$ cat config.mk
export PLATFORM = asap7
export DESIGN_NAME = fifo_wr_arbiter_flat
export DESIGN_NICKNAME = d
export VERILOG_FILES = /design/src/rtl/fifo_arb_pkg.sv /design/src/rtl/fifo_wr_arbiter_if.sv /design/src/rtl/rr_priority_pick.sv /design/src/rtl/fifo_wr_arbiter.sv /design/src/flat_wrapper.sv
export SDC_FILE = /design/constraint.sdc
export NUM_CORES = 1
export LEC_CHECK = 0
export ABC_CLOCK_PERIOD_IN_PS = 660
export BUFFER_PORTS_ARGS = -buffer_cell BUFx2_ASAP7_75t_R
export CELL_PAD_IN_SITES_DETAIL_PLACEMENT = 1
export CELL_PAD_IN_SITES_GLOBAL_PLACEMENT = 1
export CORE_MARGIN = 3
export CORE_UTILIZATION = 30
export CORNER = WC
export DETAILED_ROUTE_END_ITERATION = 10
export PLACE_DENSITY = 0.95
export SLEW_MARGIN = 20
export SYNTH_ARGS = -nofsm -noshare
export SYNTH_HDL_FRONTEND = slang
export SYNTH_HIERARCHICAL = 1
export SYNTH_MINIMUM_KEEP_SIZE = 0
export SYNTH_SLANG_ARGS = --single-unit
$ cat constraint.sdc
# times in ps, capacitances in fF
create_clock -name clk -period 660 [get_ports clk]
set_input_delay 66 -clock clk [delete_from_list [all_inputs] [get_ports clk]]
set_output_delay 66 -clock clk [all_outputs]
set_load 1 [all_outputs]
$ cat src/rtl/fifo_arb_pkg.sv
// Shared types and helpers for the FIFO write-port arbiter.
package fifo_arb_pkg;

   typedef enum logic [1:0] {
      IDLE,
      GRANT,
      STALL
   } arb_state_t;

   // Explicit wrap so NUM_REQ need not be a power of two.
   function automatic int next_rr(input int ptr, input int num_req);
      return (ptr >= num_req - 1) ? 0 : ptr + 1;
   endfunction

endpackage

$ cat src/rtl/fifo_wr_arbiter_if.sv
// Requester-side handshakes plus FIFO write-port pins seen by the arbiter.
interface fifo_wr_arbiter_if #(
   parameter int NUM_REQ    = 2,
   parameter int DATA_WIDTH = 24
);
   logic [NUM_REQ-1:0]                 req_valid;
   logic [NUM_REQ-1:0][DATA_WIDTH-1:0] req_data;
   logic [NUM_REQ-1:0]                 req_ready;
   logic                               fifo_full;
   logic                               fifo_almost_full;
   logic                               fifo_wr_en;
   logic [DATA_WIDTH-1:0]              fifo_data_in;
   logic [$clog2(NUM_REQ)-1:0]         grant_id;
   logic                               busy;

   modport master (
      input  req_valid, req_data, fifo_full, fifo_almost_full,
      output req_ready, fifo_wr_en, fifo_data_in, grant_id, busy
   );

   modport slave (
      output req_valid, req_data, fifo_full, fifo_almost_full,
      input  req_ready, fifo_wr_en, fifo_data_in, grant_id, busy
   );
endinterface

$ cat src/rtl/rr_priority_pick.sv
// Combinational round-robin search: first set req_valid bit at or after start, wrapping.
module rr_priority_pick #(
   parameter int NUM_REQ = 2
) (
   input  logic [NUM_REQ-1:0]         req_valid,
   input  logic [$clog2(NUM_REQ)-1:0] start,
   output logic                       hit,
   output logic [$clog2(NUM_REQ)-1:0] idx
);
   localparam int IDX_W = $clog2(NUM_REQ);

   logic [IDX_W:0]   sum;
   logic [IDX_W-1:0] cand;

   // NOTE: every variable written here gets a default first, so no latch is inferred.
   always_comb begin
      hit  = 1'b0;
      idx  = start;
      sum  = '0;
      cand = '0;
      // Scan farthest offset first so the nearest valid requester overwrites the result last.
      for (int i = NUM_REQ - 1; i >= 0; i--) begin
         sum  = {1'b0, start} + (IDX_W + 1)'(i);
         cand = (sum >= (IDX_W + 1)'(NUM_REQ)) ? IDX_W'(sum - (IDX_W + 1)'(NUM_REQ))
                                                : IDX_W'(sum);
         if (req_valid[cand]) begin
            hit = 1'b1;
            idx = cand;
         end
      end
   end
endmodule

$ cat src/rtl/fifo_wr_arbiter.sv
// Round-robin arbiter sharing the async FIFO write port among NUM_REQ producers.
// Define FIFO_WR_ARB_BURST_EN to hold a grant for up to BURST_LEN consecutive transfers.
module fifo_wr_arbiter
   import fifo_arb_pkg::*;
#(
   parameter int NUM_REQ    = 2,
   parameter int DATA_WIDTH = 24,
   parameter int BURST_LEN  = 4
) (
   input  logic              clk,
   input  logic              reset,
   fifo_wr_arbiter_if.master bus
);
   localparam int IDX_W = $clog2(NUM_REQ);

   arb_state_t         state, state_n;
   logic [IDX_W-1:0]   rr_ptr, rr_ptr_n, grant_id, grant_id_n;
   logic [IDX_W-1:0]   rot_ptr, pick_start, pick_idx;
   logic               pick_hit, stall, transfer, hold;
   logic [NUM_REQ-1:0] req_ready;

   // fifo_full lags a cycle behind the FIFO, so the combinational flag is gated as well.
   assign stall      = bus.fifo_full | bus.fifo_almost_full;
   assign rot_ptr    = IDX_W'(next_rr(int'(grant_id), NUM_REQ));
   assign pick_start = (state == GRANT) ? rot_ptr : rr_ptr;

   rr_priority_pick #(.NUM_REQ(NUM_REQ)) u_pick (
      .req_valid (bus.req_valid),
      .start     (pick_start),
      .hit       (pick_hit),
      .idx       (pick_idx)
   );

   always_comb begin
      req_ready = '0;
      for (int i = 0; i < NUM_REQ; i++)
         req_ready[i] = (state == GRANT) && (grant_id == IDX_W'(i)) && !stall;
   end

   assign transfer         = req_ready[grant_id] & bus.req_valid[grant_id];
   assign bus.req_ready    = req_ready;
   assign bus.fifo_wr_en   = transfer;
   assign bus.fifo_data_in = transfer ? bus.req_data[grant_id] : {DATA_WIDTH{1'b0}};
   assign bus.grant_id     = grant_id;
   assign bus.busy         = (state != IDLE);

`ifdef FIFO_WR_ARB_BURST_EN
   localparam int CNT_W = $clog2(BURST_LEN + 1);
   logic [CNT_W-1:0] burst_cnt;

   assign hold = transfer && (burst_cnt < CNT_W'(BURST_LEN - 1));

   // Counter is untouched while stalled; any rotation clears it.
   always_ff @(posedge clk or posedge reset) begin
      if (reset)
         burst_cnt <= '0;
      else if (state == GRANT && !stall)
         burst_cnt <= hold ? burst_cnt + CNT_W'(1) : '0;
   end
`else
   assign hold = 1'b0;
`endif

   always_comb begin
      state_n    = state;
      rr_ptr_n   = rr_ptr;
      grant_id_n = grant_id;
      case (state)
         IDLE: begin
            if (pick_hit) begin
               grant_id_n = pick_idx;
               state_n    = GRANT;
            end
         end
         GRANT: begin
            if (stall) begin
               state_n = STALL;
            end else if (!hold) begin
               // Rotate and re-pick in the same cycle so alternating producers see no bubble.
               rr_ptr_n = rot_ptr;
               if (pick_hit) grant_id_n = pick_idx;
               else          state_n    = IDLE;
            end
         end
         STALL: begin
            if (!stall) state_n = GRANT;
         end
         default: state_n = IDLE;
      endcase
   end

   // NOTE: sequential state uses non-blocking assignments so every register samples pre-edge values.
   always_ff @(posedge clk or posedge reset) begin
      if (reset) begin
         state    <= IDLE;
         rr_ptr   <= '0;
         grant_id <= '0;
      end else begin
         state    <= state_n;
         rr_ptr   <= rr_ptr_n;
         grant_id <= grant_id_n;
      end
   end

   a_params: assert property (@(posedge clk) (NUM_REQ >= 2) && (BURST_LEN >= 1));

   for (genvar i = 0; i < NUM_REQ; i++) begin : g_proto
      a_hold: assert property (@(posedge clk) disable iff (reset)
         bus.req_valid[i] && !bus.req_ready[i] |=> bus.req_valid[i] && $stable(bus.req_data[i]));
   end
endmodule

$ cat src/flat_wrapper.sv
// flat-port wrapper written by rule: the top's interface ports become plain ports
module fifo_wr_arbiter_flat import fifo_arb_pkg::*;
#(
   parameter int NUM_REQ    = 2,
   parameter int DATA_WIDTH = 24,
   parameter int BURST_LEN  = 4
)
  (clk, reset, bus_req_valid, bus_req_data, bus_fifo_full, bus_fifo_almost_full, bus_req_ready, bus_fifo_wr_en, bus_fifo_data_in, bus_grant_id, bus_busy);
  fifo_wr_arbiter_if #(.NUM_REQ(NUM_REQ), .DATA_WIDTH(DATA_WIDTH)) bus_i ();
  input  logic clk;
  input  logic reset;
  input wire logic [$bits(bus_i.req_valid)-1:0] bus_req_valid;
  input wire logic [$bits(bus_i.req_data)-1:0] bus_req_data;
  input wire logic [$bits(bus_i.fifo_full)-1:0] bus_fifo_full;
  input wire logic [$bits(bus_i.fifo_almost_full)-1:0] bus_fifo_almost_full;
  output wire logic [$bits(bus_i.req_ready)-1:0] bus_req_ready;
  output wire logic [$bits(bus_i.fifo_wr_en)-1:0] bus_fifo_wr_en;
  output wire logic [$bits(bus_i.fifo_data_in)-1:0] bus_fifo_data_in;
  output wire logic [$bits(bus_i.grant_id)-1:0] bus_grant_id;
  output wire logic [$bits(bus_i.busy)-1:0] bus_busy;
  assign bus_i.req_valid = bus_req_valid;
  assign bus_i.req_data = bus_req_data;
  assign bus_i.fifo_full = bus_fifo_full;
  assign bus_i.fifo_almost_full = bus_fifo_almost_full;
  assign bus_req_ready = bus_i.req_ready;
  assign bus_fifo_wr_en = bus_i.fifo_wr_en;
  assign bus_fifo_data_in = bus_i.fifo_data_in;
  assign bus_grant_id = bus_i.grant_id;
  assign bus_busy = bus_i.busy;
  fifo_wr_arbiter #(.NUM_REQ(NUM_REQ), .DATA_WIDTH(DATA_WIDTH), .BURST_LEN(BURST_LEN)) u_core (.clk(clk), .reset(reset), .bus(bus_i));
endmodule
# Word-level counts from Yosys, hierarchy flattened

Index checks and enable logic that the tools add are counted.

Memory bits (read-only): 0
Bits in latches: 0
Logic and storage cells: 61
Bits of input ports: 54
Register bits after elaboration: 4
Bits in writable memories: 0
Output and inout bits: 29
Memories: 0

$mul: 0
Bitwise logic cells: 4
$add $sub $neg: 4
Reduce and logical (&&, ||, !) cells: 11
$lt $le $gt $ge: 6
Divide/modulo/power cells: 0
Shifts and indexed selects: 0
Equality and inequality tests: 6
Multiplexer cells: 27

Operators with widths:

| cell                                                                                | number |
|---|---|
| 24-bit two-way mux                                                                  | 3 |
| 1-bit two-way mux                                                                   | 18 |
| 2-bit two-way mux                                                                   | 4 |
| 1-bit by 2-bit < comparator with 1-bit output, second input constant                | 3 |
| 2-bit one-hot mux with 3 select lines                                               | 1 |
| 1-bit logical AND                                                                   | 4 |
| 2-bit != test, second input constant                                                | 2 |
| 2-bit AND reduction                                                                 | 2 |
| 2-bit nonzero test                                                                  | 2 |
| 3-bit != test, second input constant                                                | 1 |
| 3-bit AND reduction                                                                 | 1 |
| 1-bit by 1-bit adder with 2-bit output, second input constant                       | 1 |
| 2-bit by 1-bit == test with 1-bit output, second input constant                     | 1 |
| 2-bit == test, second input constant                                                | 1 |
| 1-bit by 2-bit greater-or-equal comparator with 1-bit output, second input constant | 1 |
| 2-bit greater-or-equal comparator, second input constant                            | 1 |
| 2-bit logical NOT                                                                   | 1 |
| 2-bit by 1-bit != test with 1-bit output, second input constant                     | 1 |
| 1-bit inverter                                                                      | 2 |
| 1-bit one-hot mux with 2 select lines                                               | 1 |
| 1-bit subtractor, second input constant                                             | 2 |
| 1-bit adder, second input constant                                                  | 1 |
| 1-bit AND                                                                           | 1 |
| 1-bit greater-or-equal comparator, second input constant                            | 1 |
| 2 further kinds                                                                     | 2 |

# Logic depth before layout (Yosys ltp)

Gate-level depths: netlist (run 1).

Word-level depth: 13
Gate-level depth with buffers: 8
Depth with buffers taken out: 7

# Modules after synthesis

The synthesis (run 1) kept the hierarchy.

By module, submodules not included:

| module           | sequential area each (µm²) | times used | cells each | area an instance (µm²) |
|---|---|---|---|---|
| fifo_wr_arbiter  | 1.516                      | 1          | 116        | 12.437 |
| rr_priority_pick | 0.000                      | 1          | 3          | 0.306 |

# Worst setup path before layout (run 1)

No wires, ideal clock.

Kind: reg2reg
From: register u_core.grant_id, in the netlist u_core/bus.grant_id
To: register u_core.grant_id, in the netlist u_core/bus.grant_id
Period minus slack after synthesis: 359.8 ps
Stages on the path, launching flop included: 9
Buffers on the path: 2
Data required time: 645.7 ps
Setup time: 14.3 ps
Arrival time: 345.5 ps
Setup slack: 300.2 ps
Cells stage by stage: DFFASRHQNx1 BUFx6f BUFx6f OR3x1 OA21x2 MAJx2 INVx1 AND3x1 AOI22x1

Longest elaborated chain between the ends: 13
Elaborated cells on any way between the ends: 22
Those cells by class: 4 x add/sub; 3 x order compare; 15 x mux

RTL lines:

| item                                                                  | RTL line                                     | text |
|---|---|---|
| start: declaration                                                    | fifo_wr_arbiter.sv:17                        | `logic [IDX_W-1:0] rr_ptr, rr_ptr_n, grant_id, grant_id_n;` |
| start signal: assignment                                              | fifo_wr_arbiter.sv:101                       | `grant_id <= grant_id_n;` |
| 1-bit adder or 1-bit greater-or-equal comparator (tied branches)      | fifo_arb_pkg.sv:12                           | `return (ptr >= num_req - 1) ? 0 : ptr + 1;` |
| 1-bit two-way mux *                                                   | fifo_arb_pkg.sv:12                           |  |
| 1-bit two-way mux *                                                   | fifo_wr_arbiter.sv:25                        | `assign pick_start = (state == GRANT) ? rot_ptr : rr_ptr;` |
| named net u_core.pick_start                                           | fifo_wr_arbiter.sv:18                        | `logic [IDX_W-1:0] rot_ptr, pick_start, pick_idx;` |
| 1-bit by 1-bit adder with 2-bit output                                | rr_priority_pick.sv:23                       | `sum = {1'b0, start} + (IDX_W + 1)'(i);` |
| 2-bit greater-or-equal comparator or 1-bit subtractor (tied branches) | rr_priority_pick.sv:24                       | `cand = (sum >= (IDX_W + 1)'(NUM_REQ)) ? IDX_W'(sum - (IDX_W + 1)'(NUM_REQ))` |
| 1-bit two-way mux                                                     | rr_priority_pick.sv:24                       |  |
| 1-bit two-way mux (not written as such) (2 in series)                 | rr_priority_pick.sv:26                       | `if (req_valid[cand]) begin` |
| 1-bit two-way mux                                                     | rr_priority_pick.sv:26                       |  |
| 1-bit two-way mux *                                                   | rr_priority_pick.sv:26                       |  |
| named net u_core.pick_idx                                             | fifo_wr_arbiter.sv:18                        |  |
| 1-bit two-way mux *                                                   | fifo_wr_arbiter.sv:70, fifo_wr_arbiter.sv:81 |  |
| 1-bit two-way mux                                                     | fifo_wr_arbiter.sv:76                        | `if (stall) begin` |
| 1-bit one-hot mux with 2 select lines *                               | fifo_wr_arbiter.sv:68                        | `case (state)` |

Mark *: on every way through the listed nets, which the timed path passes. The rest lies on a longest branch. The select of a mux whose other input is x is not followed.
A chain may end at the register's enable or synchronous reset.

# Worst setup path after layout (run 1)

From: register u_core.grant_id, in the netlist u_core/bus.grant_id
To: output port bus_fifo_data_in[7]

Longest elaborated chain between the ends: 7
Elaborated cells on any way between the ends: 13
Those cells by class: 7 x mux; 2 x bitwise; 4 x reduce/logical

RTL lines:

| item                                                  | RTL line              | text |
|---|---|---|
| 1-bit inverter                                        | fifo_wr_arbiter.sv:37 | `req_ready[i] = (state == GRANT) && (grant_id == IDX_W'(i)) && !stall;` |
| 1-bit logical AND (2 in series)                       | fifo_wr_arbiter.sv:37 |  |
| 1-bit two-way mux (not written as such) (2 in series) | fifo_wr_arbiter.sv:40 | `assign transfer = req_ready[grant_id] & bus.req_valid[grant_id];` |
| 1-bit AND                                             | fifo_wr_arbiter.sv:40 |  |
| 24-bit two-way mux *                                  | fifo_wr_arbiter.sv:43 | `assign bus.fifo_data_in = transfer ? bus.req_data[grant_id] : {DATA_WIDTH{1'b0}};` |
| end: declaration                                      | flat_wrapper.sv:18    | `output wire logic [$bits(bus_i.fifo_data_in)-1:0] bus_fifo_data_in;` |

Mark *: on every way between the ends. The rest lies on a longest branch, timed or not. The select of a mux whose other input is x is not followed.

==> metrics.md, run 1 <==
| Metric | Value |
|---|---|
| Status | finished, final reports clean |
| Setup bufs post-CTS | 0 |
| Die W | between 10 and 15 microns |
| PortBufs | slightly above 80 |
| Netlist Area Pre-Place | 12.74 sq um |
| Fin Clk Skew | 2.849 ps |
| CP arrival | 401 ps |
| Place WS | 246.8 ps |
| Clock Sinks | 4 |
| Final instance area | 18.84 sq um |
| Register Area | around 1.5 sq um |
| Slew Limit Fails | 0 |
| Gr usage total | 4.337% |
| PwrDens | roughly 4600 mW/mm^2 |
| Quantity of gates resized following cts | 0 |
| Vias in the first global route | 1,460 |
| Setup TNS | 0 ps |
| Sequential element share of the synthesized area | about an eighth |
| CTS tree | built |
| Max-Cap Viols | 0 |
| Final #Nets | 254 |
| Leak | between 0.2 and 0.3 uW |
| Worst path most repeated cell | BUFx2 |
| Violation count after the first detailed-route iteration | 35 |
| Most frequent cells in the layout | 87 x BUFx2, 29 x AND2x2, 25 x AO21x1 |
| # IOs | 83 |
| Top cell type's share of synthesized area | 19.91% |
| Row count | 23 |
| Clock Path Buffers | 2 |
| TritonCTS Buffers | 3 |
| # diodes | 0 |
| Initial core utilization | 31.67% |
| Clk Tree Root Cell | BUFx2 |
| Multi-input gate area | 9.040 sq um |
| Commonest non-fill, non-tap cell in the layout | BUFx2 |
| Worst r2r path cells | 7 |
| Synth area leader | AND2x2 |
| Cell Chain, Critical Path | BUFx2 -> AND2x2 -> AO21x1 -> AND3x4 -> BUFx2 |
| Worst-Skew Late Latency | 52 ps |
| Max VDD drop | between 0.001 and 0.0015 V |
| Nature of the critical path startpoint | flop |
| Layout Cells excl Fill | approximately 240 |
| Hold Vio Cnt, Final | 0 |
| Fin crit share | a little over two thirds |
| Drt wl/cell | 2.389 microns |
| Gpl congestion | 0.5285 |
| Placed cell areas | 18.62 sq um |
| Final setup viols | 0 |
| Max Freq | 2142 MHz |
| Largest net degree at the start of global routing | 29 |
| Hold WS | between 20 and 30 ps |
| Synth area leaders | AND2x2 20%, AO21x1 17%, AND3x2 14%, DFFASRHQNx1 12%, BUFx12f 6.2% |
| Synthesized flop and latch total | 4 |
| DIE AREA | 156.7 sq um |
| PnR worst setup slack | 193.1 ps |
| First-pass GRT wire length | 823 microns |
| CP Class | flop to primary output |
| Post-Place Cells | about 240 |
| DRT Pass-1 Iters | 4 |
| Syn avg cell area | 0.1071 sq um |
| Routed Wire Length | 583 microns |
| Yosys warnings | 34 |
| Netlist cell types | 26 |
| Grt total ovfl | 0 |
| # fillers | 351 |
| Hold buffer count at CTS | 0 |
| Worst Hold Class | input pin to asynchronous set/reset pin |
| DRC Markers | 0 |
| Detailed-route vias per instance | around 5.6 |
| Final antenna-violating net count | 0 |
| Die height | 12.52 microns |
| Gate count of the mapped netlist | roughly 120 |
| Period minus WS final | 466.9 ps |
| Critical Path Sink Type | primary output |
| Fraction of layout cells with a size suffix above 1 | 73.74% |
| Clk slew on worst S/H paths | 17 ps |
| H-tree levels | 1 |
| Crit-path max FO | 28 |
| DR vias | roughly 1,400 |
| CP Data Required Time | 594 ps |
| Slew HR | between 50% and 60% |
| Layout area overhead | 47.83% |
| Slowest stage delay, CP | 102 ps |
| Core outline area | 40.24 sq um |
| Unrepaired setup endpoints after global routing | no |
| HPWL Detailed | 512.9 microns |
| Slowest cell on the critical path | DFFASRHQNx1 |
| Worst Max-Slew Pin Slew | roughly 130 ps |
[per-layer routing]
| metal | global-route usage (%) | wire length [microns] | vias up |
|---|---|---|---|
| M1 | - | - | 555 |
| M2 | 7.704 | 194 | 669 |
| M3 | 6.648 | 194 | 97 |
| M4 | 3.754 | 103 | 41 |
| M5 | 3.793 | 90 | 0 |
| M6 | 0 | 0 | 0 |
| M7 | 0 | 0 | - |
[where the power goes]
part / leakage [uW] / total [uW] / switching (uW) / internal (uW)
sequential: 0.00986 / 13.6 / 3.74 / 9.88
combinational: 0.256 / 66.6 / 31.0 / 35.4
clock: 0.00283 / 5.98 / 2.41 / 3.56
[kinds of logic after synthesis]
family,Yosys count,share of synthesized area [%]
AND/OR/NAND/NOR,63,47.48
AO/OA/AOI/OAI,31,22.43
adder cells (fa/ha/maj),1,1.030
flip-flops,4,11.90
buffers and inverters,19,16.82
other,1,0.3432
[stage by stage]
| stage | total power (uW) | utilization, % |
|---|---|---|
| finish | 86.26 | 46.81 |
| floorplan | 77.84 | - |
| detailed placement | 81.53 | 46.27 |
| global route | 91.26 | 46.81 |
| global placement | 80.11 | 46.27 |
| CTS | 87.67 | 46.81 |
[synthesized netlist by cell type (all sizes together)]
cell type and count:
DFFASRHQN 4, AO32 1, INV 8, AND3 26, OR4 1, NOR2 1, TIEHI 1, AND2 29
AOI22 1, OA21 3, BUF 11, OR2 2, NAND2 3, MAJ 1, AO21 26, OR3 1
[sequential cells by signal (all words and copies together) (netlist names)]
signal	count
u_core/state	2
u_core/bus.grant_id	1
u_core/rr_ptr	1
[worst paths after layout]
path	start	to	slack, ps
min in group clk	bus_fifo_almost_full	u_core/state[0]	62
max in group asynchronous	reset	u_core/rr_ptr	617
max reg2reg	u_core/bus.grant_id	u_core/bus.grant_id	270
min	reset	u_core/state[1]	25
min reg2reg	u_core/rr_ptr	u_core/rr_ptr	108
max	u_core/bus.grant_id	bus_fifo_data_in[7]	193
[area by class of cell]
type                    count  area share (%)
clock buffers               3           1.161
repair buffers             84           32.51
inverters                   8           2.245
flip-flops and latches      4           8.050
multi-input cells          95           47.99
tie cells                   4          0.9288
well taps                  46           7.121
[critical path: cells and delay by family, from the launching register on]
| family | cells | cell delay, ps |
|---|---|---|
| buffers and inverters | 2 | 113 |
| flip-flops | 1 | 102 |
| AND/OR/NAND/NOR | 2 | 96 |
| AO/OA/AOI/OAI | 1 | 35 |
No activity file was read; power rests on OpenSTA's default activity.
==> inputs of run 2 (changes only) <==
Settings changed: ABC_CLOCK_PERIOD_IN_PS 660 to 430, CORE_UTILIZATION 30 to 28, PLACE_DENSITY 0.95 to 0.9.
Clock period 660 ps to 430 ps, I/O delays scaled along.
==> metrics.md, run 2 (same netlist as run 1, synthesis figures left out) <==
| Metric | Value |
|---|---|
| Max Freq | 2410 MHz |
| Violation count after the first detailed-route iteration | about 50 |
| Largest net degree at the start of global routing | 28 |
| WL M2 | 170 microns |
| Gpl congestion | between 0.4 and 0.5 |
| Fraction of layout cells with a size suffix above 1 | 74.00% |
| Detailed-route vias per instance | 5.629 |
| CP Data Required Time | 387 ps |
| Clk slew on worst S/H paths | 15 ps |
| Final setup viols | 0 |
| Routed Wire Length | 577 microns |
| # diodes | 0 |
| Slew Limit Fails | 0 |
| Initial core utilization | 29.37% |
| Leak | roughly 0.27 uW |
| Layout area overhead | 50.00% |
| Worst Hold Class | input pin to asynchronous set/reset pin |
| PwrDens | 7121 mW/mm^2 |
| Nature of the critical path startpoint | flop |
| Worst Max-Slew Pin Slew | 103.5 ps |
| HPWL Detailed | 503.9 microns |
| Period minus WS final | 414.9 ps |
| M4 wire len | 89 microns |
| DR vias | about 1,400 |
| CTS tree | built |
| Clock Path Buffers | 2 |
| Crit-path max FO | 27 |
| Biggest register | u_core/state |
| CP Class | flop to primary output |
| Worst-Skew Late Latency | between 50 and 60 ps |
| Slowest cell on the critical path | DFFASRHQNx1 |
| Core outline area | around 43 sq um |
| Row count | 24 |
| Hold Vio Cnt, Final | 0 |
| Placed cell areas | roughly 19 sq um |
| DIE AREA | 162.5 sq um |
| Unrepaired setup endpoints after global routing | no |
| Critical Path Sink Type | primary output |
| Final antenna-violating net count | 0 |
| First-pass GRT wire length | 832 microns |
| Setup TNS | 0 ps |
| Final #Nets | around 260 |
| Final Util | 44.05% |
| PortBufs | 82 |
| # IOs | 83 |
| Gr usage total | 4.210% |
| Total power | ~140 uW |
| Fin Clk Skew | 2.364 ps |
| Die W | 12.75 microns |
| Cell Chain, Critical Path | INVx4 -> AND3x4 -> AND3x2 -> BUFx2 |
| DRC Markers | 0 |
| Die height | about 13 microns |
| DRT Pass-1 Iters | 3 |
| Drt wl/cell | ~2.3 microns |
| TritonCTS Buffers | 3 |
| Clk Tree Root Cell | BUFx2 |
| Vias in the first global route | about 1,500 |
| Commonest non-fill, non-tap cell in the layout | BUFx2 |
| CP arrival | 372 ps |
| H-tree levels | 1 |
| Fin crit share | between 90 and 100% |
| Max VDD drop | approximately 0.0014 V |
| Top flop regs | u_core/state x2, u_core/bus.grant_id x1, u_core/rr_ptr x1 |
| Routed M3 length | 213 microns |
| Setup bufs post-CTS | 0 |
| Hold WS | approximately 4 ps |
| Clock Sinks | 4 |
| Grt total ovfl | 0 |
| Slowest stage delay, CP | 124 ps |
| Status | finished, final reports clean |
| Final instance area | 19.11 sq um |
| Most frequent cells in the layout | 86 x BUFx2, 29 x AND2x2, 25 x AO21x1 |
| Slew HR | 67.65% |
| Max reg flops | 2 |
| Max-Cap Viols | 0 |
## run 2: final timing paths
kind                                             end            startpoint  cells past startpoint  slack (ps)
worst max-delay path            bus_fifo_data_in[15]       u_core/state[0]                      4          15
worst min-delay path                 u_core/state[1]                 reset                      2           4
worst max register to register   u_core/bus.grant_id   u_core/bus.grant_id                      7          57
worst min register to register         u_core/rr_ptr         u_core/rr_ptr                      2         108
max in group asynchronous            u_core/state[0]                 reset                      2         409
min in group clk                     u_core/state[0]  bus_fifo_almost_full                      3          39
## run 2: routing by layer
layer  vias to the layer above  global-route usage [%]  share of wire [%]
M1                         561                       -                  -
M2                         688                   6.419                 29
M3                          97                   6.824                 37
M4                          50                   3.502                 15
M5                           0                   4.545                 18
M6                           0                       0                  0
M7                           -                       0                  0
## run 2: cell type report
cell class                 instances  area (sq um)
clock buffer                       3        0.2187
fill                             365         24.28
inverter                           8        0.4374
multi-input combinational         96         9.142
sequential                         4         1.516
tap                               48         1.400
tie                                4        0.1750
timing repair buffer              85         6.226
## run 2: where the power goes
group          switching (uW)  internal, uW
Sequential               6.35          15.2
Clock                    3.46          5.45
Combinational            48.7          56.7
Total                    58.5          77.3
## run 2: stage by stage
step                      setup WS [ps]  cells
final                             15.13    248
after global routing              2.904    248
after CTS                         8.647    248
after detailed placement          45.53    244
after global placement            49.69    244
after floorplan                   70.18    122
## run 2: worst max-delay path: cells and delay by family, from the launching register on
| kind | cells | cell delay (ps) |
|---|---|---|
| AND/OR/NAND/NOR | 2 | 133 |
| flip-flops | 1 | 124 |
| buffers and inverters | 2 | 58 |
## run 2: timing repair
action,CTS,global route
hold endpoints to repair,0,0
hold buffers,0,0
gates resized for setup,1,2
setup endpoints to repair,24,15
gates cloned,1,0
==> inputs of run 3 (changes only) <==
Settings changed: ABC_AREA set to 1, CORE_ASPECT_RATIO set to 1.2, CORE_UTILIZATION 28 to 31, HOLD_SLACK_MARGIN set to 10.0, PLACE_DENSITY 0.9 to 0.89.
==> metrics.md, run 3 <==
| Metric | Value |
|---|---|
| Fraction of layout cells with a size suffix above 1 | 60.85% |
| Synth top cells by count | 28 x AOI21x1, 26 x AND2x2, 24 x NOR3x1 |
| Period minus WS final | 415.7 ps |
| Row count | 27 |
| Initial core utilization | 32.98% |
| Clock Path Buffers | 2 |
| CP Class | flop to primary output |
| PortBufs | 82 |
| Final antenna-violating net count | 0 |
| Place WS | ~61 ps |
| Fin crit share | 96.67% |
| R2r startpoint | u_core/state[1] |
| Vias in the first global route | 1,521 |
| Max Freq | 2406 MHz |
| Synth area leaders | NOR3x1 25%, AOI21x1 21%, AND2x2 15%, DFFASRHQNx1 10%, BUFx12f 5.2% |
| TritonCTS Buffers | 3 |
| CTS tree | built |
| Hold WS | 31.80 ps |
| Fin Clk Skew | 0.9545 ps |
| Nature of the critical path startpoint | flop |
| Most used DFF post-synth | DFFASRHQNx1 |
| Largest family of logic cells by synthesized area | simple AND/OR/NAND/NOR gates |
| Simple-gate portion of the synthesized area | 53.55% |
| Sequential element share of the synthesized area | 9.981% |
| Max reg flops | 2 |
| Leak | around 0.26 uW |
| DRC Markers | 0 |
| WL M2 | around 190 microns |
| Worst r2r path cells | 8 |
| Core outline area | 46.06 sq um |
| Detailed-route vias per instance | 5.312 |
| # IOs | 83 |
| Worst Max-Slew Pin Slew | between 80 and 90 ps |
| # diodes | 0 |
| DR vias | 1,413 |
| Synth area leader | NOR3x1 |
| Final setup viols | 0 |
| Placed cell areas | 22.19 sq um |
| Biggest register | u_core/state |
| Final Util | 49.19% |
| Die W | around 12 microns |
| Netlist cell types | 20 |
| Worst-Skew Late Latency | 49 ps |
| Capturing point of the worst reg2reg path | u_core/bus.grant_id |
| Yosys warnings | 34 |
| Final #Nets | around 270 |
| Final instance area | 22.66 sq um |
| Slew Limit Fails | 0 |
| Gpl congestion | 0.5268 |
| Layout area overhead | 49.14% |
| Reg2Reg Setup Slack | 89 ps |
| M4 wire len | 113 microns |
| First-pass GRT wire length | around 870 microns |
| Syn avg cell area | 0.1235 sq um |
| Status | finished, final reports clean |
| HPWL Detailed | 558.6 microns |
| Top flop regs | u_core/state x2, u_core/bus.grant_id x1, u_core/rr_ptr x1 |
| Clk slew on worst S/H paths | between 15 and 20 ps |
| Max VDD drop | 0.002253 V |
| Slew HR | roughly 72% |
| Max-Cap Viols | 0 |
| Xor/xnor cell area share of the yosys netlist | 0% |
| Synthesized flop and latch total | 4 |
| DRT Pass-1 Iters | 4 |
| Gr usage total | 4.188% |
| Grt total ovfl | 0 |
| Largest net degree at the start of global routing | 22 |
| Post-synthesis adder-cell area fraction | 0% |
| CP Data Required Time | 387 ps |
| Die height | 13.67 microns |
| Critical Path Sink Type | primary output |
| Clock Sinks | 4 |
| Setup TNS | 0 ps |
| Hold Vio Cnt, Final | 0 |
| H-tree levels | 1 |
| Top cell type's share of synthesized area | 25.34% |
| Async set-or-reset flop fraction in the synthesized netlist | 100.0% |
| Unrepaired setup endpoints after global routing | no |
| Drt wl/cell | 2.316 microns |
| Gate count of the mapped netlist | 123 |
| Most frequent cells in the layout | 90 x BUFx2, 28 x AOI21x1, 26 x AND2x2 |
| PnR worst setup slack | 14.32 ps |
| Clk Tree Root Cell | BUFx2 |
| Crit-path max FO | 16 |
| Complex-gate fraction of the synthesized area | 23.61% |
| DIE AREA | 169.3 sq um |
| PwrDens | 7532 mW/mm^2 |
| Violation count after the first detailed-route iteration | 52 |
| Netlist Area Pre-Place | 15.19 sq um |
| Worst Hold Class | input pin to asynchronous set/reset pin |
| Commonest non-fill, non-tap cell in the layout | BUFx2 |
| CP arrival | 373 ps |
| Routed M3 length | 225 microns |
| Most numerous cell in the Yosys netlist | AOI21x1 |
| Routed Wire Length | 616 microns |
==> run 3: metrics by stage <==
stage	power, uW	cells
floorplan	145.1	126
global placement	158.9	260
detailed placement	160.7	260
CTS	169.5	264
global route	180.6	266
finish	170.7	266
==> run 3: worst max path at each step <==
stage / start / end
2_1_floorplan: u_core/state[1] / bus_fifo_data_in[10]
6_report: u_core/state[1] / bus_fifo_data_in[9]
3_5_place_dp: u_core/bus.grant_id / bus_fifo_data_in[0]
3_3_place_gp: u_core/state[1] / bus_fifo_data_in[9]
5_1_grt: u_core/state[1] / bus_fifo_data_in[17]
4_1_cts: u_core/bus.grant_id / bus_fifo_data_in[18]
==> run 3: final cells by class <==
type | count | area [sq um]
Fill cell | 354 | 23.40
Multi-Input combinational cell | 101 | 11.72
Timing Repair Buffer | 93 | 7.071
Tap cell | 54 | 1.575
Sequential cell | 4 | 1.516
Inverter | 7 | 0.3791
Clock buffer | 3 | 0.2187
Tie cell | 4 | 0.1750
==> run 3: routing by layer <==
metal  track usage (%)  share of wire [%]  vias up
M6                   0                  0        0
M4               3.866                 18       40
M5               3.295                 14        0
M7                   0                  0        -
M1                   -                  -      581
M3               6.791                 37       97
M2               7.122                 31      695
==> run 3: where the power goes <==
| part | switching [uW] | total (uW) | internal [uW] |
|---|---|---|---|
| sequential | 5.10 | 20.6 | 15.4 |
| clock | 3.34 | 8.80 | 5.45 |
| combinational | 83.9 | 141 | 57.2 |
| total | 92.3 | 171 | 78.1 |
==> run 3: cell families after synthesis <==
group,Yosys count
other,1
buffers and inverters,17
AND/OR/NAND/NOR,70
flip-flops,4
AO/OA/AOI/OAI,31
==> run 3: critical path, stage by stage (launching register included) <==
cell         delay [ps]
DFFASRHQNx1         110
INVx3                32
NOR2x2               28
NAND2x2              28
BUFx6f               50
NOR3x1               33
BUFx2                37
==> run 3: repair_timing <==
action | CTS | global route
setup endpoints to repair | 0 | 25
gates resized for setup | 0 | 1
hold buffers | 1 | 0
endpoints found under the hold margin | 4 | 0
setup buffers | 0 | 2
